This design was run with a modified .lib file in place of the original IHP SG13G2 PDK's. Gate delays, capacitances and power were changed (see the excerpt below), so these are not the results of the original IHP SG13G2. The PDK's .lef, .gds and wire RC files are unchanged.

File: config.mk
export PLATFORM = ihp-sg13g2
export DESIGN_NAME = debug_dump_tx_flat
export DESIGN_NICKNAME = d
export VERILOG_FILES = /design/src/rtl/debug_dump_tx_if.sv /design/src/rtl/debug_dump_tx.sv /design/src/flat_wrapper.sv
export SDC_FILE = /design/constraint.sdc
export NUM_CORES = 1
export LEC_CHECK = 0
export BUFFER_PORTS_ARGS = -buffer_cell sg13g2_buf_1
export CAP_MARGIN = 15
export CORE_MARGIN = 22
export CORE_UTILIZATION = 47
export DETAILED_ROUTE_END_ITERATION = 12
export LIB_FILES = /design/modified/sg13g2_stdcell_typ_1p20V_25C.lib
export PLACE_DENSITY = 0.88
export SETUP_SLACK_MARGIN = 0.02
export SLEW_MARGIN = 20
export SYNTH_ARGS = -nofsm -noshare
export SYNTH_HDL_FRONTEND = slang
export SYNTH_SLANG_ARGS = --single-unit
File: constraint.sdc
create_clock -name i_clock -period 1.1 [get_ports i_clock]
set_input_delay 0.22 -clock i_clock [delete_from_list [all_inputs] [get_ports i_clock]]
set_output_delay 0.22 -clock i_clock [all_outputs]
set_load 0.05 [all_outputs]
File: src/rtl/debug_dump_tx_if.sv
`default_nettype none
// ============================================================================
//  Module      : debug_dump_tx_if
//  Description : Bundle of the debug dump transmitter's bus signals:
//                dump request/status, register-file and data-memory read
//                ports, and the UART TX byte handshake.
//                master modport : the dump transmitter (drives o_*)
//                slave  modport : its environment (drives i_*)
//  Ports (signals):
//    i_start, i_pc              dump request and PC snapshot
//    o_reg_addr, i_reg_data     register-file read port (1-cycle latency)
//    o_mem_addr, i_mem_data     data-memory read port (1-cycle latency)
//    o_tx_start, o_tx_data,
//    i_tx_done                  UART TX byte handshake
//    o_busy, o_done             dump status
//  Revision    : 1.0  initial release
// ============================================================================
interface debug_dump_tx_if #(
    parameter int NB_DATA  = 32,
    parameter int BYTE     = 8,
    parameter int RB_ADDR  = 5,
    parameter int MEM_ADDR = 5
);
    logic                i_start;
    logic [NB_DATA-1:0]  i_pc;
    logic [RB_ADDR-1:0]  o_reg_addr;
    logic [NB_DATA-1:0]  i_reg_data;
    logic [MEM_ADDR-1:0] o_mem_addr;
    logic [NB_DATA-1:0]  i_mem_data;
    logic                i_tx_done;
    logic                o_tx_start;
    logic [BYTE-1:0]     o_tx_data;
    logic                o_busy;
    logic                o_done;

    modport master (
        input  i_start, i_pc, i_reg_data, i_mem_data, i_tx_done,
        output o_reg_addr, o_mem_addr, o_tx_start, o_tx_data, o_busy, o_done
    );

    modport slave (
        output i_start, i_pc, i_reg_data, i_mem_data, i_tx_done,
        input  o_reg_addr, o_mem_addr, o_tx_start, o_tx_data, o_busy, o_done
    );
endinterface
`default_nettype wire

File: src/rtl/debug_dump_tx.sv
`default_nettype none
// ============================================================================
//  Module      : debug_dump_tx
//  Description : Transmit half of the debug UART link. On a dump request it
//                snapshots the PC, then reads every register and every
//                data-memory word, sending each word as 4 bytes MSB first
//                over the UART TX byte handshake.
//                Bytes per dump = 4 * (1 + N_REGS + N_MEM).
//  Ports:
//    i_clock  system clock, rising edge
//    i_reset  asynchronous active-low reset
//    io_dbg   debug_dump_tx_if.master: request/status, register and memory
//             read ports, UART TX handshake
//  Revision    : 1.0  initial release
// ============================================================================
module debug_dump_tx #(
    parameter int NB_DATA  = 32,
    parameter int BYTE     = 8,
    parameter int RB_ADDR  = 5,
    parameter int N_REGS   = 32,
    parameter int MEM_ADDR = 5,
    parameter int N_MEM    = 32
) (
    input  wire logic         i_clock,
    input  wire logic         i_reset,
    debug_dump_tx_if.master   io_dbg
);

    localparam int c_IDX_W = (RB_ADDR > MEM_ADDR) ? RB_ADDR : MEM_ADDR;
    localparam logic [c_IDX_W-1:0] c_REG_LAST = c_IDX_W'(N_REGS - 1);
    localparam logic [c_IDX_W-1:0] c_MEM_LAST = c_IDX_W'(N_MEM - 1);
    localparam logic [c_IDX_W-1:0] c_IDX_ONE  = c_IDX_W'(1);
    localparam logic [1:0]         c_LAST_BYTE = 2'(NB_DATA / BYTE - 1);

    typedef enum logic [2:0] {
        S_IDLE     = 3'd0,
        S_LOAD_PC  = 3'd1,
        S_SET_ADDR = 3'd2,
        S_WAIT_RD  = 3'd3,
        S_SEND     = 3'd4,
        S_WAIT_TX  = 3'd5,
        S_NEXT     = 3'd6,
        S_DONE     = 3'd7
    } state_t;

    typedef enum logic [1:0] {
        PH_PC  = 2'd0,
        PH_REG = 2'd1,
        PH_MEM = 2'd2
    } phase_t;

    state_t                r_state,    w_state_next;
    phase_t                r_phase,    w_phase_next;
    logic [NB_DATA-1:0]    r_word,     w_word_next;
    logic [1:0]            r_byte_idx, w_byte_next;
    logic [c_IDX_W-1:0]    r_idx,      w_idx_next;
    logic [RB_ADDR-1:0]    r_reg_addr, w_reg_addr_next;
    logic [MEM_ADDR-1:0]   r_mem_addr, w_mem_addr_next;

    logic [c_IDX_W-1:0]    w_idx_inc;
    logic [NB_DATA-1:0]    w_shift;

    assign w_idx_inc = r_idx + c_IDX_ONE;

    always_ff @(posedge i_clock or negedge i_reset) begin
        if (!i_reset) begin
            r_state    <= S_IDLE;
            r_phase    <= PH_PC;
            r_word     <= '0;
            r_byte_idx <= '0;
            r_idx      <= '0;
            r_reg_addr <= '0;
            r_mem_addr <= '0;
        end else begin
            r_state    <= w_state_next;
            r_phase    <= w_phase_next;
            r_word     <= w_word_next;
            r_byte_idx <= w_byte_next;
            r_idx      <= w_idx_next;
            r_reg_addr <= w_reg_addr_next;
            r_mem_addr <= w_mem_addr_next;
        end
    end

    // The read address is loaded on the transition out of NEXT, so it is
    // already stable on the bus for the whole SET_ADDR cycle. With a 1-cycle
    // read latency the word then appears during WAIT_RD and is latched at
    // the end of it.
    always_comb begin
        w_state_next    = r_state;
        w_phase_next    = r_phase;
        w_word_next     = r_word;
        w_byte_next     = r_byte_idx;
        w_idx_next      = r_idx;
        w_reg_addr_next = r_reg_addr;
        w_mem_addr_next = r_mem_addr;

        case (r_state)
            S_IDLE: begin
                if (io_dbg.i_start) begin
                    w_word_next  = io_dbg.i_pc;
                    w_phase_next = PH_PC;
                    w_idx_next   = '0;
                    w_state_next = S_LOAD_PC;
                end
            end
            S_LOAD_PC: begin
                w_byte_next  = '0;
                w_state_next = S_SEND;
            end
            S_SET_ADDR: begin
                w_state_next = S_WAIT_RD;
            end
            S_WAIT_RD: begin
                w_word_next  = (r_phase == PH_REG) ? io_dbg.i_reg_data
                                                   : io_dbg.i_mem_data;
                w_byte_next  = '0;
                w_state_next = S_SEND;
            end
            S_SEND: begin
                w_state_next = S_WAIT_TX;
            end
            S_WAIT_TX: begin
                if (io_dbg.i_tx_done) begin
                    if (r_byte_idx != c_LAST_BYTE) begin
                        w_byte_next  = r_byte_idx + 2'd1;
                        w_state_next = S_SEND;
                    end else begin
                        w_state_next = S_NEXT;
                    end
                end
            end
            S_NEXT: begin
                w_state_next = S_SET_ADDR;
                case (r_phase)
                    PH_PC: begin
                        w_phase_next    = PH_REG;
                        w_idx_next      = '0;
                        w_reg_addr_next = '0;
                    end
                    PH_REG: begin
                        if (r_idx < c_REG_LAST) begin
                            w_idx_next      = w_idx_inc;
                            w_reg_addr_next = w_idx_inc[RB_ADDR-1:0];
                        end else begin
                            w_phase_next    = PH_MEM;
                            w_idx_next      = '0;
                            w_mem_addr_next = '0;
                        end
                    end
                    default: begin
                        if (r_idx < c_MEM_LAST) begin
                            w_idx_next      = w_idx_inc;
                            w_mem_addr_next = w_idx_inc[MEM_ADDR-1:0];
                        end else begin
                            w_state_next = S_DONE;
                        end
                    end
                endcase
            end
            S_DONE: begin
                w_state_next = S_IDLE;
            end
            default: begin
                w_state_next = S_IDLE;
            end
        endcase
    end

    // Byte 0 is the most significant byte of the word.
    assign w_shift = r_word << (BYTE * r_byte_idx);

    assign io_dbg.o_tx_start = (r_state == S_SEND);
    assign io_dbg.o_tx_data  = w_shift[NB_DATA-1 -: BYTE];
    assign io_dbg.o_busy     = (r_state != S_IDLE) && (r_state != S_DONE);
    assign io_dbg.o_done     = (r_state == S_DONE);
    assign io_dbg.o_reg_addr = r_reg_addr;
    assign io_dbg.o_mem_addr = r_mem_addr;

endmodule
`default_nettype wire

File: src/flat_wrapper.sv
// flat-port wrapper written by rule: the top's interface ports become plain ports
module debug_dump_tx_flat 
#(
    parameter int NB_DATA  = 32,
    parameter int BYTE     = 8,
    parameter int RB_ADDR  = 5,
    parameter int N_REGS   = 32,
    parameter int MEM_ADDR = 5,
    parameter int N_MEM    = 32
)
  (i_clock, i_reset, io_dbg_i_start, io_dbg_i_pc, io_dbg_i_reg_data, io_dbg_i_mem_data, io_dbg_i_tx_done, io_dbg_o_reg_addr, io_dbg_o_mem_addr, io_dbg_o_tx_start, io_dbg_o_tx_data, io_dbg_o_busy, io_dbg_o_done);
  debug_dump_tx_if #(.NB_DATA(NB_DATA), .BYTE(BYTE), .RB_ADDR(RB_ADDR), .MEM_ADDR(MEM_ADDR)) io_dbg_i ();
  input  wire logic i_clock;
  input  wire logic i_reset;
  input wire logic [$bits(io_dbg_i.i_start)-1:0] io_dbg_i_start;
  input wire logic [$bits(io_dbg_i.i_pc)-1:0] io_dbg_i_pc;
  input wire logic [$bits(io_dbg_i.i_reg_data)-1:0] io_dbg_i_reg_data;
  input wire logic [$bits(io_dbg_i.i_mem_data)-1:0] io_dbg_i_mem_data;
  input wire logic [$bits(io_dbg_i.i_tx_done)-1:0] io_dbg_i_tx_done;
  output wire logic [$bits(io_dbg_i.o_reg_addr)-1:0] io_dbg_o_reg_addr;
  output wire logic [$bits(io_dbg_i.o_mem_addr)-1:0] io_dbg_o_mem_addr;
  output wire logic [$bits(io_dbg_i.o_tx_start)-1:0] io_dbg_o_tx_start;
  output wire logic [$bits(io_dbg_i.o_tx_data)-1:0] io_dbg_o_tx_data;
  output wire logic [$bits(io_dbg_i.o_busy)-1:0] io_dbg_o_busy;
  output wire logic [$bits(io_dbg_i.o_done)-1:0] io_dbg_o_done;
  assign io_dbg_i.i_start = io_dbg_i_start;
  assign io_dbg_i.i_pc = io_dbg_i_pc;
  assign io_dbg_i.i_reg_data = io_dbg_i_reg_data;
  assign io_dbg_i.i_mem_data = io_dbg_i_mem_data;
  assign io_dbg_i.i_tx_done = io_dbg_i_tx_done;
  assign io_dbg_o_reg_addr = io_dbg_i.o_reg_addr;
  assign io_dbg_o_mem_addr = io_dbg_i.o_mem_addr;
  assign io_dbg_o_tx_start = io_dbg_i.o_tx_start;
  assign io_dbg_o_tx_data = io_dbg_i.o_tx_data;
  assign io_dbg_o_busy = io_dbg_i.o_busy;
  assign io_dbg_o_done = io_dbg_i.o_done;
  debug_dump_tx #(.NB_DATA(NB_DATA), .BYTE(BYTE), .RB_ADDR(RB_ADDR), .N_REGS(N_REGS), .MEM_ADDR(MEM_ADDR), .N_MEM(N_MEM)) u_core (.i_clock(i_clock), .i_reset(i_reset), .io_dbg(io_dbg_i));
endmodule
File: ihp-sg13g2_excerpts/config.mk
# Some lines of ihp-sg13g2/config.mk
# A value set with ?= is a default, which the design's own settings replace.
export DONT_USE_CELLS += \
sg13g2_lgcp_1 \
sg13g2_sighold \
sg13g2_slgcp_1 \
sg13g2_dfrbp_2
export CORE_MARGIN ?= 17.5
export PLACE_DENSITY ?= 0.65
export MIN_ROUTING_LAYER    ?= Metal2
export MAX_ROUTING_LAYER    ?= Metal5
File: ihp-sg13g2_excerpts/tech.lef
# Some lines of ihp-sg13g2/lef/sg13g2_tech.lef
LAYER Metal1
  TYPE ROUTING ;
  DIRECTION HORIZONTAL ;
  PITCH 0.42 ;
  WIDTH 0.16 ;
END Metal1
LAYER Metal2
  TYPE ROUTING ;
  DIRECTION VERTICAL ;
  PITCH 0.48 ;
  WIDTH 0.20 ;
END Metal2
LAYER Metal3
  TYPE ROUTING ;
  DIRECTION HORIZONTAL ;
  PITCH 0.42 ;
  WIDTH 0.20 ;
END Metal3
LAYER Metal4
  TYPE ROUTING ;
  DIRECTION VERTICAL ;
  PITCH 0.48 ;
  WIDTH 0.20 ;
END Metal4
LAYER Metal5
  TYPE ROUTING ;
  DIRECTION HORIZONTAL ;
  PITCH 0.42 ;
  WIDTH 0.20 ;
END Metal5
# Some lines of ihp-sg13g2/lef/sg13g2_stdcell.lef
SITE CoreSite
  CLASS CORE ;
  SIZE 0.48 BY 3.78 ;
END CoreSite
File: ihp-sg13g2_excerpts/setRC.tcl
# Some lines of ihp-sg13g2/setRC.tcl
# kohm/um and pF/um, for estimates until the routed wires are extracted.
set_layer_rc -layer Metal2 -resistance 2.53519E-03 -capacitance 1.69121E-04
set_layer_rc -layer Metal3 -resistance 1.54329E-03 -capacitance 1.82832E-04
set_layer_rc -layer Metal4 -resistance 6.31424E-04 -capacitance 1.66454E-04
set_layer_rc -layer Metal5 -resistance 6.84051E-04 -capacitance 8.57431E-05
set_wire_rc -signal -resistance 2.07259E-03 -capacitance 1.73072E-04
set_wire_rc -clock -resistance 2.48603E-03 -capacitance 1.44812E-04
File: ihp-sg13g2_excerpts/modified/cells.lib
/* Modified .lib (not the original IHP SG13G2 values) */
/* An excerpt, not the whole library; the values are the modified ones that the flow read. It holds,
   for a selection of cell families, the type with the most total area after synthesis of run 1. It
   also covers part of the worst setup path after synthesis of run 1. Some of that path's arcs have
   their delay table, with only the index points near the path's slews and loads. Where several
   tables fit an arc's edges, the slowest sets its delay; tables that set no delay on this path are
   left out. The other tables are samples, cut to their first index points. Other cells, attributes
   and tables are omitted. */
/* /design/modified/sg13g2_stdcell_typ_1p20V_25C.lib (modified) */
library (sg13g2_stdcell_typ_1p20V_25C) {
  delay_model : table_lookup;
  capacitive_load_unit (1,pf);
  leakage_power_unit : "1pW";
  time_unit : "1ns";
  voltage_unit : "1V";
  nom_voltage : 1.2;
  power_lut_template (POWER_7x7ds1) {
    variable_1 : input_transition_time;
    variable_2 : total_output_net_capacitance;
  }
  lu_table_template (TIMING_DELAY_7x7ds1) {
    variable_1 : input_net_transition;
    variable_2 : total_output_net_capacitance;
  }
  power_lut_template (passive_POWER_7x1ds1) {
    variable_1 : input_transition_time;
  }
  cell (sg13g2_a21oi_1) {
    area : 9.072;
    cell_leakage_power : 88.1473;
    pin (Y) {
      direction : "output";
      function : "!((A1*A2)+B1)";
      timing () {
        related_pin : "B1";
        timing_sense : negative_unate;
        timing_type : combinational;
        when : "(A1 * !A2)";
        cell_fall (TIMING_DELAY_7x7ds1) {
          index_1 ("0.3294, 0.6408");
          index_2 ("0.0234, 0.039, 0.0648, 0.108");
          values ( \
            "0.171607, 0.218668, 0.282999, 0.375045", \
            "0.234565, 0.298775, 0.3835, 0.498111" \
          );
        }
      }
    }
    pin (A1) {
      direction : "input";
      capacitance : 0.0044606;
    }
    pin (A2) {
      direction : "input";
      capacitance : 0.00451325;
    }
    pin (B1) {
      direction : "input";
      capacitance : 0.00425987;
    }
  }
  cell (sg13g2_and2_1) {
    area : 9.072;
    cell_leakage_power : 79.8138;
    pin (X) {
      direction : "output";
      function : "(A*B)";
      timing () {
        related_pin : "A";
        timing_sense : positive_unate;
        timing_type : combinational;
        cell_rise (TIMING_DELAY_7x7ds1) {
          index_1 ("0.0186, 0.0966");
          index_2 ("0.001, 0.0234, 0.039");
          values ( \
            "0.0722643, 0.147239, 0.194876", \
            "0.107351, 0.183387, 0.23094" \
          );
        }
      }
    }
    pin (A) {
      direction : "input";
      capacitance : 0.00358501;
    }
    pin (B) {
      direction : "input";
      capacitance : 0.00357593;
    }
  }
  cell (sg13g2_buf_4) {
    area : 14.5152;
    pin (X) {
      direction : "output";
      function : "A";
      timing () {
        related_pin : "A";
        timing_sense : positive_unate;
        timing_type : combinational;
        cell_rise (TIMING_DELAY_7x7ds1) {
          index_1 ("0.0186, 0.0966");
          index_2 ("0.001, 0.0936");
          values ( \
            "0.0899956, 0.186019", \
            "0.142954, 0.24048" \
          );
        }
      }
    }
    pin (A) {
      direction : "input";
      capacitance : 0.00359109;
    }
  }
  cell (sg13g2_buf_8) {
    area : 23.5872;
    cell_leakage_power : 401.76;
    pin (X) {
      direction : "output";
      function : "A";
      internal_power () {
        related_pin : "A";
        rise_power (POWER_7x7ds1) {
          index_1 ("0.0186, 0.0966, 0.174");
          index_2 ("0.001, 0.1872, 0.312");
          values ( \
            "0.0321082, 0.0357804, 0.0359661", \
            "0.0314757, 0.0340167, 0.0348954", \
            "0.031871, 0.0334849, 0.0336855" \
          );
        }
      }
    }
    pin (A) {
      direction : "input";
      capacitance : 0.00830881;
    }
  }
  cell (sg13g2_dfrbpq_1) {
    area : 48.9888;
    cell_leakage_power : 357.361;
    pin (Q) {
      direction : "output";
      function : "IQ";
      timing () {
        related_pin : "CLK";
        timing_sense : non_unate;
        timing_type : rising_edge;
        cell_rise (TIMING_DELAY_7x7ds1) {
          index_1 ("0.0186, 0.0966");
          index_2 ("0.001, 0.0234");
          values ( \
            "0.201642, 0.285807", \
            "0.250109, 0.335016" \
          );
        }
      }
    }
    pin (CLK) {
      direction : "input";
      capacitance : 0.0034621;
      internal_power () {
        rise_power (passive_POWER_7x1ds1) {
          index_1 ("0.0186, 0.0966, 0.174");
          values ( \
            "0.0146922, 0.0141785, 0.0142136" \
          );
        }
      }
    }
    pin (D) {
      direction : "input";
      capacitance : 0.00177452;
    }
    pin (RESET_B) {
      direction : "input";
      capacitance : 0.00635832;
    }
    ff (IQ,IQN) {
      clear : "RESET_B'";
      clocked_on : "CLK";
      next_state : "D";
    }
  }
  cell (sg13g2_inv_1) {
    area : 5.4432;
    cell_leakage_power : 27.7214;
    pin (Y) {
      direction : "output";
      function : "!(A)";
      timing () {
        related_pin : "A";
        timing_sense : negative_unate;
        timing_type : combinational;
        cell_rise (TIMING_DELAY_7x7ds1) {
          index_1 ("0.0186, 0.0966, 0.174");
          index_2 ("0.001, 0.0234");
          values ( \
            "0.0248833, 0.102725", \
            "0.0481984, 0.154129", \
            "0.0598458, 0.194846" \
          );
        }
      }
    }
    pin (A) {
      direction : "input";
      capacitance : 0.00352696;
    }
  }
  cell (sg13g2_mux2_1) {
    area : 18.144;
    cell_leakage_power : 177.364;
    pin (X) {
      direction : "output";
      function : "(!S*A0)+(S*A1)";
      timing () {
        related_pin : "A0";
        timing_sense : positive_unate;
        timing_type : combinational;
        cell_rise (TIMING_DELAY_7x7ds1) {
          index_1 ("0.0186, 0.0966, 0.174");
          index_2 ("0.001, 0.0234");
          values ( \
            "0.0637652, 0.120764", \
            "0.0924288, 0.149696", \
            "0.111934, 0.169922" \
          );
        }
      }
      internal_power () {
        related_pin : "S";
        rise_power (POWER_7x7ds1) {
          index_1 ("0.0186, 0.0966");
          index_2 ("0.001, 0.0234");
          values ( \
            "0.00934907, 0.00974109", \
            "0.00925499, 0.00962713" \
          );
        }
      }
    }
    pin (A0) {
      direction : "input";
      capacitance : 0.00291958;
    }
    pin (A1) {
      direction : "input";
      capacitance : 0.00302884;
    }
    pin (S) {
      direction : "input";
      capacitance : 0.00530283;
    }
  }
  cell (sg13g2_nand2_1) {
    area : 7.2576;
    cell_leakage_power : 32.4982;
    pin (Y) {
      direction : "output";
      function : "!(A*B)";
      timing () {
        related_pin : "B";
        timing_sense : negative_unate;
        timing_type : combinational;
        cell_fall (TIMING_DELAY_7x7ds1) {
          index_1 ("0.0186, 0.0966, 0.174");
          index_2 ("0.001, 0.0234, 0.039");
          values ( \
            "0.0273475, 0.0999765, 0.14965", \
            "0.0465616, 0.128747, 0.179032", \
            "0.0576975, 0.15316, 0.205922" \
          );
        }
      }
    }
    pin (A) {
      direction : "input";
      capacitance : 0.0034054;
    }
    pin (B) {
      direction : "input";
      capacitance : 0.00351418;
    }
  }
  cell (sg13g2_nor2_1) {
    area : 7.2576;
    cell_leakage_power : 62.1926;
    pin (Y) {
      direction : "output";
      function : "!(A+B)";
      timing () {
        related_pin : "B";
        timing_sense : negative_unate;
        timing_type : combinational;
        cell_rise (TIMING_DELAY_7x7ds1) {
          index_1 ("0.0186, 0.0966");
          index_2 ("0.039, 0.0648");
          values ( \
            "0.242498, 0.381812", \
            "0.275778, 0.415629" \
          );
        }
      }
    }
    pin (A) {
      direction : "input";
      capacitance : 0.00425695;
    }
    pin (B) {
      direction : "input";
      capacitance : 0.00408668;
    }
  }
  cell (sg13g2_o21ai_1) {
    area : 9.072;
    cell_leakage_power : 54.4552;
    pin (Y) {
      direction : "output";
      function : "!((A1+A2)*B1)";
      timing () {
        related_pin : "A1";
        timing_sense : negative_unate;
        timing_type : combinational;
        cell_rise (TIMING_DELAY_7x7ds1) {
          index_1 ("0.0186, 0.0966, 0.174");
          index_2 ("0.001, 0.0234, 0.039");
          values ( \
            "0.0581521, 0.194555, 0.287956", \
            "0.082953, 0.222748, 0.316395", \
            "0.0990791, 0.246876, 0.340865" \
          );
        }
      }
    }
    pin (A1) {
      direction : "input";
      capacitance : 0.00387728;
    }
    pin (A2) {
      direction : "input";
      capacitance : 0.00384169;
    }
    pin (B1) {
      direction : "input";
      capacitance : 0.00369107;
    }
  }
  cell (sg13g2_or4_1) {
    area : 14.5152;
    cell_leakage_power : 63.2956;
    pin (X) {
      direction : "output";
      function : "(A+B+C+D)";
      timing () {
        related_pin : "A";
        timing_sense : positive_unate;
        timing_type : combinational;
        cell_rise (TIMING_DELAY_7x7ds1) {
          index_1 ("0.0186, 0.0966");
          index_2 ("0.001, 0.0234, 0.039");
          values ( \
            "0.086464, 0.175604, 0.232161", \
            "0.141606, 0.230551, 0.287127" \
          );
        }
      }
    }
    pin (A) {
      direction : "input";
      capacitance : 0.00380414;
    }
    pin (B) {
      direction : "input";
      capacitance : 0.00367081;
    }
    pin (C) {
      direction : "input";
      capacitance : 0.00362265;
    }
    pin (D) {
      direction : "input";
      capacitance : 0.00350197;
    }
  }
  cell (sg13g2_xnor2_1) {
    area : 14.5152;
    cell_leakage_power : 74.0115;
    pin (Y) {
      direction : "output";
      function : "!(A^B)";
      timing () {
        related_pin : "A";
        timing_sense : non_unate;
        timing_type : combinational;
        cell_rise (TIMING_DELAY_7x7ds1) {
          index_1 ("0.0186, 0.0966");
          index_2 ("0.001, 0.0234, 0.039");
          values ( \
            "0.0527642, 0.180823, 0.268057", \
            "0.0794797, 0.212026, 0.299613" \
          );
        }
      }
    }
    pin (A) {
      direction : "input";
      capacitance : 0.00640884;
    }
    pin (B) {
      direction : "input";
      capacitance : 0.00580067;
    }
  }
}
The following results are with the modified .lib, not the original.
# Yosys cells after proc, flatten, opt, wreduce, memory -nomap -nowiden
# Index checks and enable logic that the tools add are counted.
# word_totals
reg_bits	54
in_bits	100
# classes
n_addsub	2
n_lt_le_gt_ge	1
eq_ne	18
n_shift	1
muxes	24
n_bitwise	1
reduce_logical	18
# ops
cell	n
32-bit 2-to-1 mux	2
32-bit one-hot mux with 2 select lines	1
5-bit one-hot mux with 2 select lines	4
32-bit by 5-bit << shifter with 32-bit output	1
3-bit one-hot mux with 7 select lines	1
5-bit 2-to-1 mux	4
3-bit equality test (second input constant)	4
3-bit 2-to-1 mux	4
2-bit one-hot mux with 2 select lines	3
2-bit 2-to-1 mux	5
2-bit inequality test (second input constant)	5
2-bit nonzero test	5
3-bit AND reduction	3
4-bit AND reduction	2
3-bit by 2-bit equality test with 1-bit output (second input constant)	2
3-bit inequality test (second input constant)	2
5-bit by 1-bit adder with 5-bit output (second input constant)	1
5-bit less-than comparator (second input constant)	1
4-bit by 1-bit inequality test with 1-bit output (second input constant)	1
2-bit AND reduction	2
2-bit OR reduction	2
3-bit by 1-bit equality test with 1-bit output (second input constant)	1
3-bit zero test	1
3-bit by 1-bit inequality test with 1-bit output (second input constant)	1
other kinds (7)	7

# Depth between registers and ports, before layout
# Gate-level depths: netlist of run 1.
# depth
ltp_word	4
mapped_depth	6
depth_no_buf	4

# Least setup slack after synthesis of run 1
# OpenSTA, ideal clock, no wires.
# synth_path
path_kind	register to output
from	register u_core.r_state[1]
to	output io_dbg_o_busy
arrival_ns	1.073
required_time_ns	0.880
slack_ns	-0.193
stages_incl_launch_ff	5
n_path_buf	1
path_cell_list	dfrbpq_1 buf_4 nand2_1 nor2_1 a21oi_1
# synth_between
elab_chain_len	2
word_cells_on_any_way	3
# synth_lines
element	line	rtl
from (decl)	debug_dump_tx.sv:52	state_t r_state, w_state_next;
from (signal assigned)	debug_dump_tx.sv:75	r_state <= w_state_next;
3-bit inequality test or 3-bit nonzero test (tied branches)	debug_dump_tx.sv:175	assign io_dbg.o_busy = (r_state != S_IDLE) && (r_state != S_DONE);
1-bit logical AND (*)	debug_dump_tx.sv:175	
to (decl)	flat_wrapper.sv:24	output wire logic [$bits(io_dbg_i.o_busy)-1:0] io_dbg_o_busy;
# Every way passes the cells marked *; elsewhere a longest branch is shown, timed or not.

# Worst setup path after layout of run 1
# layout_path
from	register u_core.r_byte_idx[0]
to	output io_dbg_o_tx_data[2]
# layout_between
elab_chain_len	1
# layout_lines
element	line	rtl
from (decl)	debug_dump_tx.sv:55	logic [1:0] r_byte_idx, w_byte_next;
from (signal assigned)	debug_dump_tx.sv:78	r_byte_idx <= w_byte_next;
32-bit by 5-bit << shifter with 32-bit output	debug_dump_tx.sv:171	assign w_shift = r_word << (BYTE * r_byte_idx);
to (decl)	flat_wrapper.sv:23	output wire logic [$bits(io_dbg_i.o_tx_data)-1:0] io_dbg_o_tx_data;
# No other way between the ends.

# Cells and area after synthesis of run 1, for the excerpt's cell types
# synth_cells_by_type
lib_cell	n	area_um2
dfrbpq_1	54	2645.4
mux2_1	97	1760.0
buf_8	7	165.1
a21oi_1	13	117.9
nand2_1	15	108.9
o21ai_1	10	90.7
buf_4	5	72.6
nor2_1	10	72.6
inv_1	10	54.4
xnor2_1	3	43.5
and2_1	4	36.3
or4_1	1	14.5
other types (17)	62	868.9
total	291	6050.8

# Slew, load and delay along the worst setup path after synthesis of run 1
# OpenSTA, ideal clock, no wires.
# synth_launch
path_kind	register to output
launch_clock_arrival_ns	0.0000
# synth_arcs
lib_cell	arc	edges	in_slew_ns	fanout	output_load_pF	arc_delay_ns	out_arrival_ns
dfrbpq_1	CLK -> Q	rise -> rise	0.0000	2	0.0074	0.2140	0.2140
buf_4	A -> X	rise -> rise	0.0537	10	0.0414	0.1560	0.3700
nand2_1	B -> Y	rise -> fall	0.0742	2	0.0127	0.0824	0.4524
nor2_1	B -> Y	fall -> rise	0.0674	2	0.0544	0.3465	0.7989
a21oi_1	B1 -> Y	rise -> fall	0.4287	1	0.0500	0.2744	1.0734
# synth_path_end
arrival_ns	1.0734
required_time_ns	0.8800
slack_ns	-0.1934

The following results are with the modified .lib, not the original.
==> results of run 1 <==
==> critical path, cell delays in order (launching register included) <==
cell and delay, ns:
sg13g2_dfrbpq_2 0.29, sg13g2_buf_4 0.17, sg13g2_mux4_1 0.21, sg13g2_buf_8 0.12
==> how the worst max path moves through the flow <==
stage                         start                           to  slack (ns)  cells past startpoint
2_1_floorplan       u_core.r_idx[2]  u_core.io_dbg.o_mem_addr[0]       -0.05                      5
3_3_place_gp      u_core.r_state[1]             u_core.r_word[4]       -0.02                      5
3_5_place_dp      u_core.r_state[1]  u_core.io_dbg.o_reg_addr[2]       -0.06                      5
4_1_cts        u_core.r_byte_idx[0]          io_dbg_o_tx_data[4]       -0.25                      3
5_1_grt        u_core.r_byte_idx[0]          io_dbg_o_tx_data[4]       -0.29                      3
6_report       u_core.r_byte_idx[0]          io_dbg_o_tx_data[2]       -0.22                      3
==> per-stage QoR <==
stage | setup slack (ns) | total power, uW | setup TNS, ns | instances | area, um^2
4_1_cts | -0.251 | 9800 | -5.62 | 477 | 8100
3_5_place_dp | -0.0601 | 8860 | -1.43 | 461 | 7650
5_1_grt | -0.293 | 10200 | -9.03 | 481 | 8280
6_report | -0.217 | 9850 | -5.59 | 481 | 8280
3_3_place_gp | -0.0183 | 8740 | -0.0685 | 461 | 7650
2_1_floorplan | -0.0495 | 7450 | -0.223 | 291 | 6070
==> flip-flops by register name, summed over array words and instances, names as in the netlist <==
register                  flops
u_core.io_dbg.o_mem_addr      5
u_core.io_dbg.o_reg_addr      5
u_core.r_byte_idx             2
u_core.r_idx                  5
u_core.r_phase                2
u_core.r_state                3
u_core.r_word                32
==> where the power goes <==
part / switching [uW] / internal [uW]
registers: 319 / 4830
clock network: 466 / 319
logic: 1760 / 2150
total: 2550 / 7300
==> per-layer routing <==
layer   track usage  vias to the layer above  wire length (um)
Metal1            -                     1491                 -
Metal2        0.194                     1325              7400
Metal5            0                        -                 0
Metal3        0.124                       80              6330
Metal4            0                        0               493
==> Yosys cell counts (3+ instances only) <==
library cell / number
sg13g2_mux2_1: 97
sg13g2_dfrbpq_1: 54
sg13g2_nand2_1: 15
sg13g2_a21oi_1: 13
sg13g2_nand3_1: 11
sg13g2_inv_1: 10
sg13g2_nor2_1: 10
sg13g2_o21ai_1: 10
sg13g2_a21o_1: 8
sg13g2_mux4_1: 8
sg13g2_buf_8: 7
sg13g2_a22oi_1: 5
sg13g2_buf_4: 5
sg13g2_and2_1: 4
sg13g2_buf_1: 4
sg13g2_nand2b_1: 4
sg13g2_nor2b_1: 4
sg13g2_nor3_1: 4
sg13g2_a221oi_1: 3
sg13g2_buf_2: 3
sg13g2_xnor2_1: 3
==> logic make-up after synthesis <==
logic type / synth area share
buffers and inverters: 0.0576
XOR/XNOR: 0.0120
AO/OA/AOI/OAI: 0.0698
AND/OR/NAND/NOR: 0.0822
multiplexers: 0.341
flip-flops: 0.437
==> layout make-up <==
| cell class | count | area share |
|---|---|---|
| multi-input combinational | 208 | 0.377 |
| clock buffer | 11 | 0.0193 |
| inverter | 10 | 0.00723 |
| timing repair buffer | 198 | 0.276 |
| sequential | 54 | 0.321 |
==> repair_timing <==
| action | 4_1_cts | 5_1_grt |
|---|---|---|
| endpoints found under the setup margin | 70 | 72 |
| pin swaps | 18 | 9 |
| endpoints found under the hold margin | 0 | 0 |
| setup buffers | 5 | 5 |
| hold buffers | 0 | 0 |
| gates resized for setup | 51 | 26 |
==> out/results.txt, run 1 <==
Data on the critical path arrives at its endpoint at 1.10 ns. Leaving out fill and tap cells, the most frequent cells in the layout are 132 x sg13g2_buf_1, 97 x sg13g2_mux2_1, 46 x sg13g2_dfrbpq_1. At the pin with the least slew margin, the transition time is 0.235 ns. The logs give 0.620 for the global placement routability congestion and 0 for the number of design rule violations left after detail routing. The total overflow left after global routing is 0. Entering global routing, the biggest net connects 9 pins. The run gives 759 MHz as the peak clock frequency supported by timing. The utilization after layout is 0.667. In this run the core area contains 29 standard-cell rows. Setup slack on the worst flop-to-flop path: -0.17 ns.

Endpoint of the most critical register-to-register path: u_core.io_dbg.o_mem_addr[0]. The number of register bits inferred by synthesis is 54, and the synthesized area per cell is 20.8 um^2. CTS placed an instance of sg13g2_buf_4 at the clock tree root. After detailed routing, the average wire length per cell comes to 29.6 um. The routed via count divided by cell count is 6.02, and the area of the mapped netlist is 0.00605 mm^2. The top cell type's share of synthesized area was 0.437; the post-CTS clock slew at the launch and capture registers of the worst setup and hold paths was 0.07 ns. For this design, the sink count on the clock tree is 54. For this run, the post-layout net count is 581. The worst setup path is of the flop to primary output kind.

The largest vdd supply drop was 10400 uV. For the max-cap check violation count, the log shows 0. Registers take 0.00266 mm^2.

For this design the static power due to leakage is 0.161 uW. The logs give 0 for the tapcell count and 0.00982 ns for the final setup skew. The layout filler cell count was 524; the final number of setup-violating endpoints was 58.

The number of antenna diodes in the final layout is 0. Dividing total power by cell area gives a power density of 1190 mW/mm^2. The required time at the endpoint of the critical path came out at 0.88 ns. Setup repair after global routing could not meet its margin everywhere. Count of unique library cells instantiated by Yosys: 29. TritonCTS built the clock tree. At the later pin of the worst-skew pair, clock insertion delay measures 0.31 ns. The tightest min-delay check is of the primary input to flop type. The most used flip-flop cell after synthesis is sg13g2_dfrbpq_1. The number of nets in the synthesized netlist is 391. The sequential element share of the synthesized area was 0.437; the worst hold slack after final layout was 0.184 ns. The worst register-to-register path has a depth of 5. The clock passes through at most 2 buffers. The H-tree was split into 3 levels.

The tools report the overall routing resource usage as 0.0775. Compared with the post-synthesis result, the final layout area differs by 36.8%. For this block, the initial DRC count from the detailed router was 109. The flow ran to the end, but the final reports show violations. The initial antenna violation count came out at 0.

The library cell used most frequently in the layout, excluding fill and tap cells, is sg13g2_buf_1. For the final number of max-transition violations, the log shows 0. The global-route wire length before repair is 21000 um.

Once detailed placement completed, the half-perimeter wirelength came to 11600 um. For this block, the routed nets add up to 14200 um of wire. The final period utilization came out at 1.20.

For the clock buffer count from CTS, the log shows 9. By area the synthesized netlist is led by sg13g2_dfrbpq_1 44%, sg13g2_mux2_1 29%, sg13g2_mux4_1 5.0%. The starting density of the core was 0.487; the fraction of layout cells with a size suffix above 1 was 0.222. The multi-input logic area was 0.00312 mm^2. The number of iterations in the first detailed-routing pass was 4; the cell count of the worst hold path was 3. STA classifies the critical path startpoint as a flop. Kind of end point of the critical path: a primary output. Along the worst path, the maximum fanout reaches 5. The tools report the count of antenna-violating nets left after detailed routing as 0. The startpoint identified for the worst hold timing path is io_dbg_i_pc[24]. The tools report the cell count after synthesis as 291.

For hold timing, the worst endpoint is u_core.r_word[24]. The tools report the number of hold-slack violations in the final timing report as 0. Measured along the x axis, the die boundary spans 157 um.

The logs give -0.217 ns for the final worst slack and 0.0248 mm^2 for the floorplan die area. The final reports fail on negative setup slack. The placeable core region came out at 0.0124 mm^2.

The startpoint of the most critical register-to-register path was u_core.r_state[1]. The height of the chip was 157 um. The worst-case headroom to the max-slew limit is 0.906. 121 I/O pins were placed. The cell taking the most area after synthesis is sg13g2_dfrbpq_1. The max-fanout violation count came out at 0.

The minimum clock period is 1.32 ns. The number of global-route vias before repair came out at 2941. The quantity of I/O buffers inserted on ports was 120; the number of warnings issued by yosys was 1.

Summing over every cut layer, the via total after detailed routing is 2896.
Note: power is estimated with default switching activity, not from simulation.
==> run 2, diff against run 1 <==
--- a/config.mk
+++ b/config.mk
@@ -5,13 +5,14 @@
 export SDC_FILE = /design/constraint.sdc
 export NUM_CORES = 1
 export LEC_CHECK = 0
+export ABC_AREA = 1
 export BUFFER_PORTS_ARGS = -buffer_cell sg13g2_buf_1
 export CAP_MARGIN = 15
 export CORE_MARGIN = 22
-export CORE_UTILIZATION = 47
+export CORE_UTILIZATION = 48
 export DETAILED_ROUTE_END_ITERATION = 12
 export LIB_FILES = /design/modified/sg13g2_stdcell_typ_1p20V_25C.lib
-export PLACE_DENSITY = 0.88
+export PLACE_DENSITY = 0.89
 export SETUP_SLACK_MARGIN = 0.02
 export SLEW_MARGIN = 20
 export SYNTH_ARGS = -nofsm -noshare
The following results are with the modified .lib, not the original.
==> run 2 against run 1 <==
  * The flow still finishes with violations (negative setup slack)
  * Wire length up 16%
  * Non-clock buffer count up 14
  * First-iteration DRC count up 130%
  * Register-to-register slack better by 0.05 ns
  * Synthesized cell count up 55%
  * Global-route usage up 1.1 points
  * Clock skew down 0.0046 ns
  * Clock-buffer cell count unchanged
  * Die area down 0.57%
  * Sequential power up 4.3%
  * Critical path type unchanged
==> out/results.txt, run 2 <==
For the number of nets in the layout, the log shows 754 (+30%). The static leakage came out at 0.144 uW (-11%). The worst slack after detailed placement is -0.225 ns (-0.165 ns).

The number of nets in the synthesized netlist is 552 (+41%). The transition at the pin with the smallest max-transition slack is 0.296 ns (+0.0617 ns). The final worst slack was -0.352 ns (-0.135 ns).

Setup repair after global routing could not meet its margin everywhere. The ratio of total power to cell area was 1250 mW/mm^2 (+4.7%); the final period utilization was 1.32 (+0.123). Ranked by total cell area, the synthesized netlist is headed by sg13g2_dfrbpq_1 43%, sg13g2_nand2b_1 11%, sg13g2_o21ai_1 8.7%. The final reports fail on negative setup slack. The number of global-route vias before repair was 3599 (+22%). The final setup skew is 0.00518 ns (-0.00464 ns), and the largest vdd supply drop is 19900 uV (+91%). The run finished, with violations left.

The max-fanout violation count was 0 (unchanged). The kind of end point of the critical path is a primary output. The cell at the root of the clock tree was sg13g2_buf_4.

The run gives 6760 um (+6.8%) as the length of routed Metal3 wiring. The number of design rule violations left after detail routing is 0 (unchanged), and the clock buffer count from CTS is 9 (unchanged). Global placement routability congestion: 0.569 (-8.2%). The post-CTS clock slew at the launch and capture registers of the worst setup and hold paths was 0.07 ns (about the same). The half-perimeter wire length after placement was 13000 um (+12%). The routed via count divided by cell count came out at 5.71 (-5.2%).

The routed via count is 3732 (+29%), and the height of the chip is 157 um (-0.29%). The library cell used most frequently in the layout, excluding fill and tap cells, is sg13g2_buf_1. The row count is 29 (unchanged), and the top cell type's share of synthesized area is 0.431 (-0.00571). The cell type group with the largest total delay on the critical path was buffers and inverters. The maximum level of the CTS H-tree was 3 (unchanged); the number of iterations in the first detailed-routing pass was 4 (unchanged). The run gives 689 MHz (-9.3%) as the peak clock frequency supported by timing. The run gives 1.23 ns (+0.13 ns) as the data arrival at the endpoint of the critical path.

The cell with the largest stage delay on the worst path is sg13g2_dfrbpq_2. The number of placed I/O pins was 121 (unchanged). The initial antenna violation count came out at 0 (unchanged).

The placeable core region was 0.0124 mm^2 (-0.42%); the number of buffers between clock root and the deepest sink was 2 (unchanged). The run gives 21 (-28%) as the count of unique library cells instantiated by Yosys. For the worst-case headroom to the max-slew limit, the log shows 0.882 (-0.0246). The number of DRC markers after the initial detailed-route iteration is 247 (+130%), and the overall routing resource usage is 0.0885 (+0.0109). The floorplan die area is 0.0247 mm^2 (-0.57%).

The register containing the most flip-flops in the final layout was u_core.r_word. The clock sink count is 54 (unchanged), and the fraction of layout cells with a size suffix above 1 is 0.228 (+0.00538). The tools report the total grt overflow as 0 (unchanged).

From synthesis to final layout, the design area changed by 41.4%. The quantity of I/O buffers inserted on ports was 120 (unchanged). The maximum fanout along the worst path was 8 (+3). The final setup TNS was -6.00 ns (-0.416 ns); the number of flip-flops in the largest register was 32 (unchanged).

The most used flip-flop cell after synthesis is sg13g2_dfrbpq_1. The global-route wire length before repair was 24100 um (+15%). The tools report the starting density of the core as 0.496 (+0.00853).

The classification of the worst-slack hold path was primary input to flop. The number of buffer and inverter stages on the critical path was 4 (+2). The total wire length after detailed routing is 16400 um (+16%). The critical path goes through nand2_2, inv_4, buf_16, nand2_2, o21ai_1, inv_1, o21ai_1, buf_8. The cell with the most instances after synthesis is sg13g2_nand2b_1. Of all cell types, the one taking the most synthesized area is sg13g2_dfrbpq_1. Critical setup path kind: flop to primary output.

The minimum clock period is 1.45 ns (+0.135 ns), and the pin count of the biggest net entering global routing is 9 (unchanged). The count of antenna-violating nets left after detailed routing was 0 (unchanged); the average detailed-routed wire length per instance was 25.1 um (-15%). The number of register bits inferred by synthesis is 54 (unchanged), and the count of antenna diodes in the layout is 0 (unchanged). The delay of the slowest cell on the worst path is 0.31 ns (+0.02 ns). Sorting the synthesized cells by how often they occur yields 73 x sg13g2_nand2b_1, 67 x sg13g2_nand2_1, 59 x sg13g2_o21ai_1. The latest clock arrival within the worst-skew pair was 0.32 ns (about the same). The number of hold-slack violations in the final timing report came out at 0 (unchanged).

Cell count after synthesis: 452 (+55%). The die width came out at 157 um (-0.29%). The library cells used most frequently in the layout, excluding fill and tap cells, are 138 x sg13g2_buf_1, 73 x sg13g2_nand2b_1, 59 x sg13g2_o21ai_1.

The tools report the length of routed wiring on Metal2 as 9080 um (+23%). Number of warnings issued by yosys: 1 (unchanged). The final number of setup-violating endpoints is 58 (unchanged). The tools report the tapcell count as 0 (unchanged).

TritonCTS built the clock tree. STA classifies the critical path startpoint as a flop. Utilization after layout: 0.701 (+0.0342).

For the max-cap check violation count, the log shows 0 (unchanged). The logs give 0.431 (-0.00571) for the sequential element share of the synthesized area and 0.88 ns (about the same) for the required time at the endpoint of the critical path. The synthesized area per cell works out to 13.6 um^2 (-35%). The tools report the final number of max-transition violations as 0 (unchanged). For the total length of routed Metal4 wires, the log shows 585 um (+19%).

Area of the mapped netlist: 0.00613 mm^2 (+1.3%).
==> run 2: cell types whose count changed after synthesis, moves of 7 or more <==
cell             change
sg13g2_mux4_1        -8
sg13g2_nand2b_1     +69
sg13g2_nor2_1       +39
sg13g2_o21ai_1      +49
sg13g2_nand2_1      +52
sg13g2_inv_1        +18
sg13g2_nand3_1      +30
sg13g2_a21o_1        -7
sg13g2_a21oi_1      +21
sg13g2_mux2_1       -97
sg13g2_buf_2         +8
==> run 2: power by group <==
| part | internal [uW] | switching (uW) |
|---|---|---|
| logic | 1990 | 2640 |
| clock network | 319 | 470 |
| registers | 4950 | 421 |
==> run 2: what timing repair did <==
| action | in CTS | in global routing |
|---|---|---|
| gates cloned | 0 | 0 |
| pin swaps | 12 | 7 |
| setup buffers | 10 | 6 |
| resized for setup | 53 | 46 |
| hold buffers | 0 | 0 |
| setup endpoints to repair | 69 | 68 |
==> run 2: metal layers <==
| metal | GRT usage | vias to the layer above | part of all wire |
|---|---|---|---|
| Metal5 | 0 | - | 0.00067 |
| Metal4 | 0.000381 | 3 | 0.036 |
| Metal3 | 0.129 | 125 | 0.41 |
| Metal2 | 0.238 | 1685 | 0.55 |
| Metal1 | - | 1919 | - |
==> run 2: path summary, 6_finish.rpt <==
check                                                  from                     endpoint  slack (ns)  cells past startpoint
max in group asynchronous                           i_reset            u_core.r_state[2]        0.13                      4
min in group asynchronous                           i_reset            u_core.r_word[29]        0.37                      2
worst min-delay path                        io_dbg_i_pc[26]            u_core.r_word[26]        0.13                      3
worst max register to register            u_core.r_state[0]             u_core.r_word[2]       -0.12                      8
worst max-delay path                   u_core.r_byte_idx[0]          io_dbg_o_tx_data[4]       -0.35                      8
worst min register to register  u_core.io_dbg.o_reg_addr[2]  u_core.io_dbg.o_reg_addr[2]        0.35                      2
==> run 2: final cells by class <==
cell class / count / area [um^2]
clock buffers: 11 / 160
fillers: 557 / 3700
inverters: 36 / 250
multi-input cells: 341 / 3040
flip-flops and latches: 54 / 2660
repair buffers: 212 / 2550
==> run 2: cell families (layout without fill, tap and decap cells) <==
group	Yosys count	in the layout	synth area share
simple gates	244	244	0.331
compound gates	95	95	0.142
flops	54	54	0.431
xor+xnor	2	2	0.00474
buf+inv	57	259	0.0912
==> run 2: tightest hold or removal path, stage by stage <==
cell	delay [ns]
sg13g2_buf_1	0.07
sg13g2_o21ai_1	0.09
sg13g2_a21oi_1	0.04
==> run 2: through the flow <==
step	cell area [um^2]	std cells	hold slack [ns]	power (uW)
6_report	8670	654	0.133	10800
5_1_grt	8670	654	0.118	11200
4_1_cts	8390	648	0.118	10500
2_1_floorplan	6170	452	0.339	7790
3_5_place_dp	7840	627	0.325	9380
3_3_place_gp	7830	626	0.322	9260
==> run 3, diff against run 2 <==
--- a/config.mk
+++ b/config.mk
@@ -6,14 +6,13 @@
 export NUM_CORES = 1
 export LEC_CHECK = 0
 export ABC_AREA = 1
-export BUFFER_PORTS_ARGS = -buffer_cell sg13g2_buf_1
+export BUFFER_PORTS_ARGS = -buffer_cell sg13g2_buf_2
 export CAP_MARGIN = 15
 export CORE_MARGIN = 22
 export CORE_UTILIZATION = 48
 export DETAILED_ROUTE_END_ITERATION = 12
 export LIB_FILES = /design/modified/sg13g2_stdcell_typ_1p20V_25C.lib
 export PLACE_DENSITY = 0.89
-export SETUP_SLACK_MARGIN = 0.02
 export SLEW_MARGIN = 20
 export SYNTH_ARGS = -nofsm -noshare
 export SYNTH_HDL_FRONTEND = slang
The following results are with the modified .lib, not the original.
==> run 3 against run 2 <==
  * The flow still finishes with violations (negative setup slack)
  * First-iteration DRC count is 7.3% higher
  * Clock skew is 0.0012 ns higher
  * Via count is 1.1% higher
  * Worst setup slack worse by 0.025 ns
  * Total power is 2.2% lower
  * Critical path type unchanged
==> out/results.txt, run 3 (synthesis gave the netlist of run 2 again) <==
The run finished, with violations left. The checks that failed: negative setup slack. The post-CTS clock slew at the launch and capture registers of the worst setup and hold paths was 0.07 ns (about the same).

The final number of setup-violating endpoints came out at 60 (+3.4%). The tools report the count of hold-fix buffers inserted at cts as 0 (unchanged). The launch instance of the worst min-delay path was io_dbg_i_pc[10]. The number of placed instances with taps included is 629 (+0.32%). The run gives 0 (unchanged) as the count of antenna diodes in the layout. The routed via count divided by cell count works out to 5.78 (+1.3%). The logs give 0 (unchanged) for the max-fanout violation count and 13600 um (+4.2%) for the half-perimeter wire length after placement.

The tools report the setup slack on the worst flop-to-flop path as -0.07 ns (+0.05 ns). For hold timing, the worst endpoint is u_core.r_word[10]. The number of placed I/O pins is 121 (unchanged), and the latest clock arrival within the worst-skew pair is 0.32 ns (about the same). Register containing the most flip-flops in the final layout: u_core.r_word. Global placement routability congestion: 0.561 (-1.4%). The tools report the instance area at placement as 0.00787 mm^2 (+0.44%).

The critical setup path kind is flop to primary output. The average detailed-routed wire length per instance works out to 25.9 um (+2.9%). Peak clock frequency supported by timing: 677 MHz (-1.7%). The fraction of layout cells with a size suffix above 1 works out to 0.332 (+0.104). Area used by sequential logic in the layout: 0.00265 mm^2 (-0.34%). Number of standard cells in the final layout excluding fillers: 653 (-0.15%). The classification of the worst-slack hold path is primary input to flop. The transition at the pin with the smallest max-transition slack is 0.205 ns (-0.0910 ns), and the data arrival at the endpoint of the critical path is 1.26 ns (+0.03 ns). The number of design rule violations left after detail routing is 0 (unchanged). The tools report the clock buffer count from CTS as 9 (unchanged). TritonCTS built the clock tree.

Height of the chip: 157 um (unchanged). The floorplan die area came out at 0.0247 mm^2 (unchanged). The final setup skew was 0.00640 ns (+0.00122 ns); the number of nets in the layout was 748 (-0.80%).

The count of antenna-violating nets left after detailed routing is 0 (unchanged). The cell at the root of the clock tree is sg13g2_buf_4. The number of hold-slack violations in the final timing report is 0 (unchanged). The row count is 29 (unchanged), and the max-cap check violation count is 0 (unchanged). The maximum level of the CTS H-tree was 3 (unchanged); the pin count of the biggest net entering global routing was 9 (unchanged). In the layout the commonest cells are 125 x sg13g2_buf_2, 73 x sg13g2_nand2b_1, 59 x sg13g2_o21ai_1. The worst slack after detailed placement was -0.294 ns (-0.0695 ns).

The top metal layer carrying routed signals was Metal5. STA classifies the critical path endpoint as a primary output. The quantity of I/O buffers inserted on ports was 120 (unchanged). Overall routing resource usage: 0.0917 (+0.00321).

The total grt overflow was 0 (unchanged); the die width was 157 um (unchanged). The final number of max-transition violations is 0 (unchanged). The clock sink count was 54 (unchanged). The kind of launch point of the worst setup path was a flop. Starting density of the core: 0.496 (unchanged).

On the critical path, the stage with the largest delay is an instance of sg13g2_dfrbpq_2. The initial antenna violation count was 0 (unchanged). The final period utilization was 1.34 (+0.0229); the minimum clock period was 1.48 ns (+0.0252 ns).

The total length of routed Metal4 wires is 1080 um (+84%), and the length of routed Metal3 wiring is 6330 um (-6.4%). The maximum fanout along the worst path was 4 (-4); the total wire length after detailed routing was 16900 um (+2.7%). The logs give 10600 uW (-2.2%) for the overall power consumption and 9470 um (+4.3%) for the length of routed wiring on Metal2. The cell count of the worst hold path was 3 (unchanged). The endpoint of the most critical register-to-register path is u_core.r_word[6]. For the design area, the log shows 0.00847 mm^2 (-2.3%). The number of buffers between clock root and the deepest sink came out at 2 (unchanged). The most common library cell in the layout ignoring fill and taps was sg13g2_buf_2.

The depth of the worst register-to-register path is 8 (unchanged), and the post-synthesis to final-layout area growth is 38.1%. The final worst slack was -0.377 ns (-0.0252 ns). The signal on the critical path passes through nand2_2, inv_4, buf_8, nand2_1, o21ai_1, inv_1, o21ai_1, buf_8. For the number of iterations in the first detailed-routing pass, the log shows 5 (+1).

The static leakage is 0.144 uW (about the same), and the delay of the slowest cell on the worst path is 0.31 ns (about the same). Setup repair after global routing could not meet its margin everywhere. The logs give 17600 uV (-11%) for the largest vdd supply drop and 0.88 ns (about the same) for the required time at the endpoint of the critical path.

For the number of DRC markers after the initial detailed-route iteration, the log shows 265 (+7.3%). The routed via count was 3774 (+1.1%); the worst-case headroom to the max-slew limit was 0.918 (+0.0363). The critical path starts at u_core.r_byte_idx[0]. The utilization after layout was 0.685 (-0.0161). The tools report the layout filler cell count as 595 (+6.8%). The run gives 0.00297 mm^2 (-2.4%) as the multi-input logic area. The logs give 3709 (+3.1%) for the number of global-route vias before repair and 24900 um (+3.2%) for the global-route wire length before repair. The ratio of total power to cell area was 1250 mW/mm^2 (about the same); the tapcell count was 0 (unchanged).

For the placeable core region, the log shows 0.0124 mm^2 (unchanged). The number of flip-flops in the largest register works out to 32 (unchanged). In this run the critical register-to-register path is launched from u_core.r_state[1].
## run 3: what timing repair did
item | CTS | global route
pin swaps | 4 | 9
endpoints found under the setup margin | 63 | 65
setup buffers | 3 | 5
resized for setup | 36 | 18
## run 3: worst max-delay path by stage
stage	endpoint	slack [ns]	cells after the start
after floorplan	io_dbg_o_tx_data[1]	0.001	5
after global placement	u_core.r_word[27]	-0.001	8
final	io_dbg_o_tx_data[5]	-0.38	8
after global routing	io_dbg_o_tx_data[5]	-0.47	8
after CTS	io_dbg_o_tx_data[2]	-0.36	6
after detailed placement	u_core.r_word[6]	-0.29	8
## run 3: per-stage QoR
stage,setup TNS (ns),hold WS (ns)
final,-5.54,0.137
after detailed placement,-4.19,0.333
after global placement,-0.00241,0.322
after CTS,-6.47,0.123
after floorplan,0,0.339
after global routing,-10.87,0.108
## run 3: critical path: cells and delay by family, from the launching register on
kind,cells,cell delay (ns)
DFF,1,0.31
AOI/OAI and AO/OA,2,0.12
buffers and inverters,4,0.38
and+or+nand+nor,2,0.13
## run 3: metal layers
layer   global-route usage  vias up
Metal1                   -     1911
Metal3               0.122      184
Metal4            0.000951        5
Metal5                   0        -
Metal2               0.262     1674
## run 3: area by class of cell
type / instances / share of cell area
Inverter: 36 / 0.0285
Sequential cell: 54 / 0.313
Multi-Input combinational cell: 341 / 0.351
Clock buffer: 16 / 0.0231
Timing Repair Buffer: 206 / 0.284
## run 3: power by group
| part | total (uW) | switching, uW | internal (uW) |
|---|---|---|---|
| Sequential | 5330 | 396 | 4940 |
| Combinational | 4370 | 2580 | 1780 |
| Clock | 856 | 494 | 363 |
| Total | 10600 | 3470 | 7080 |
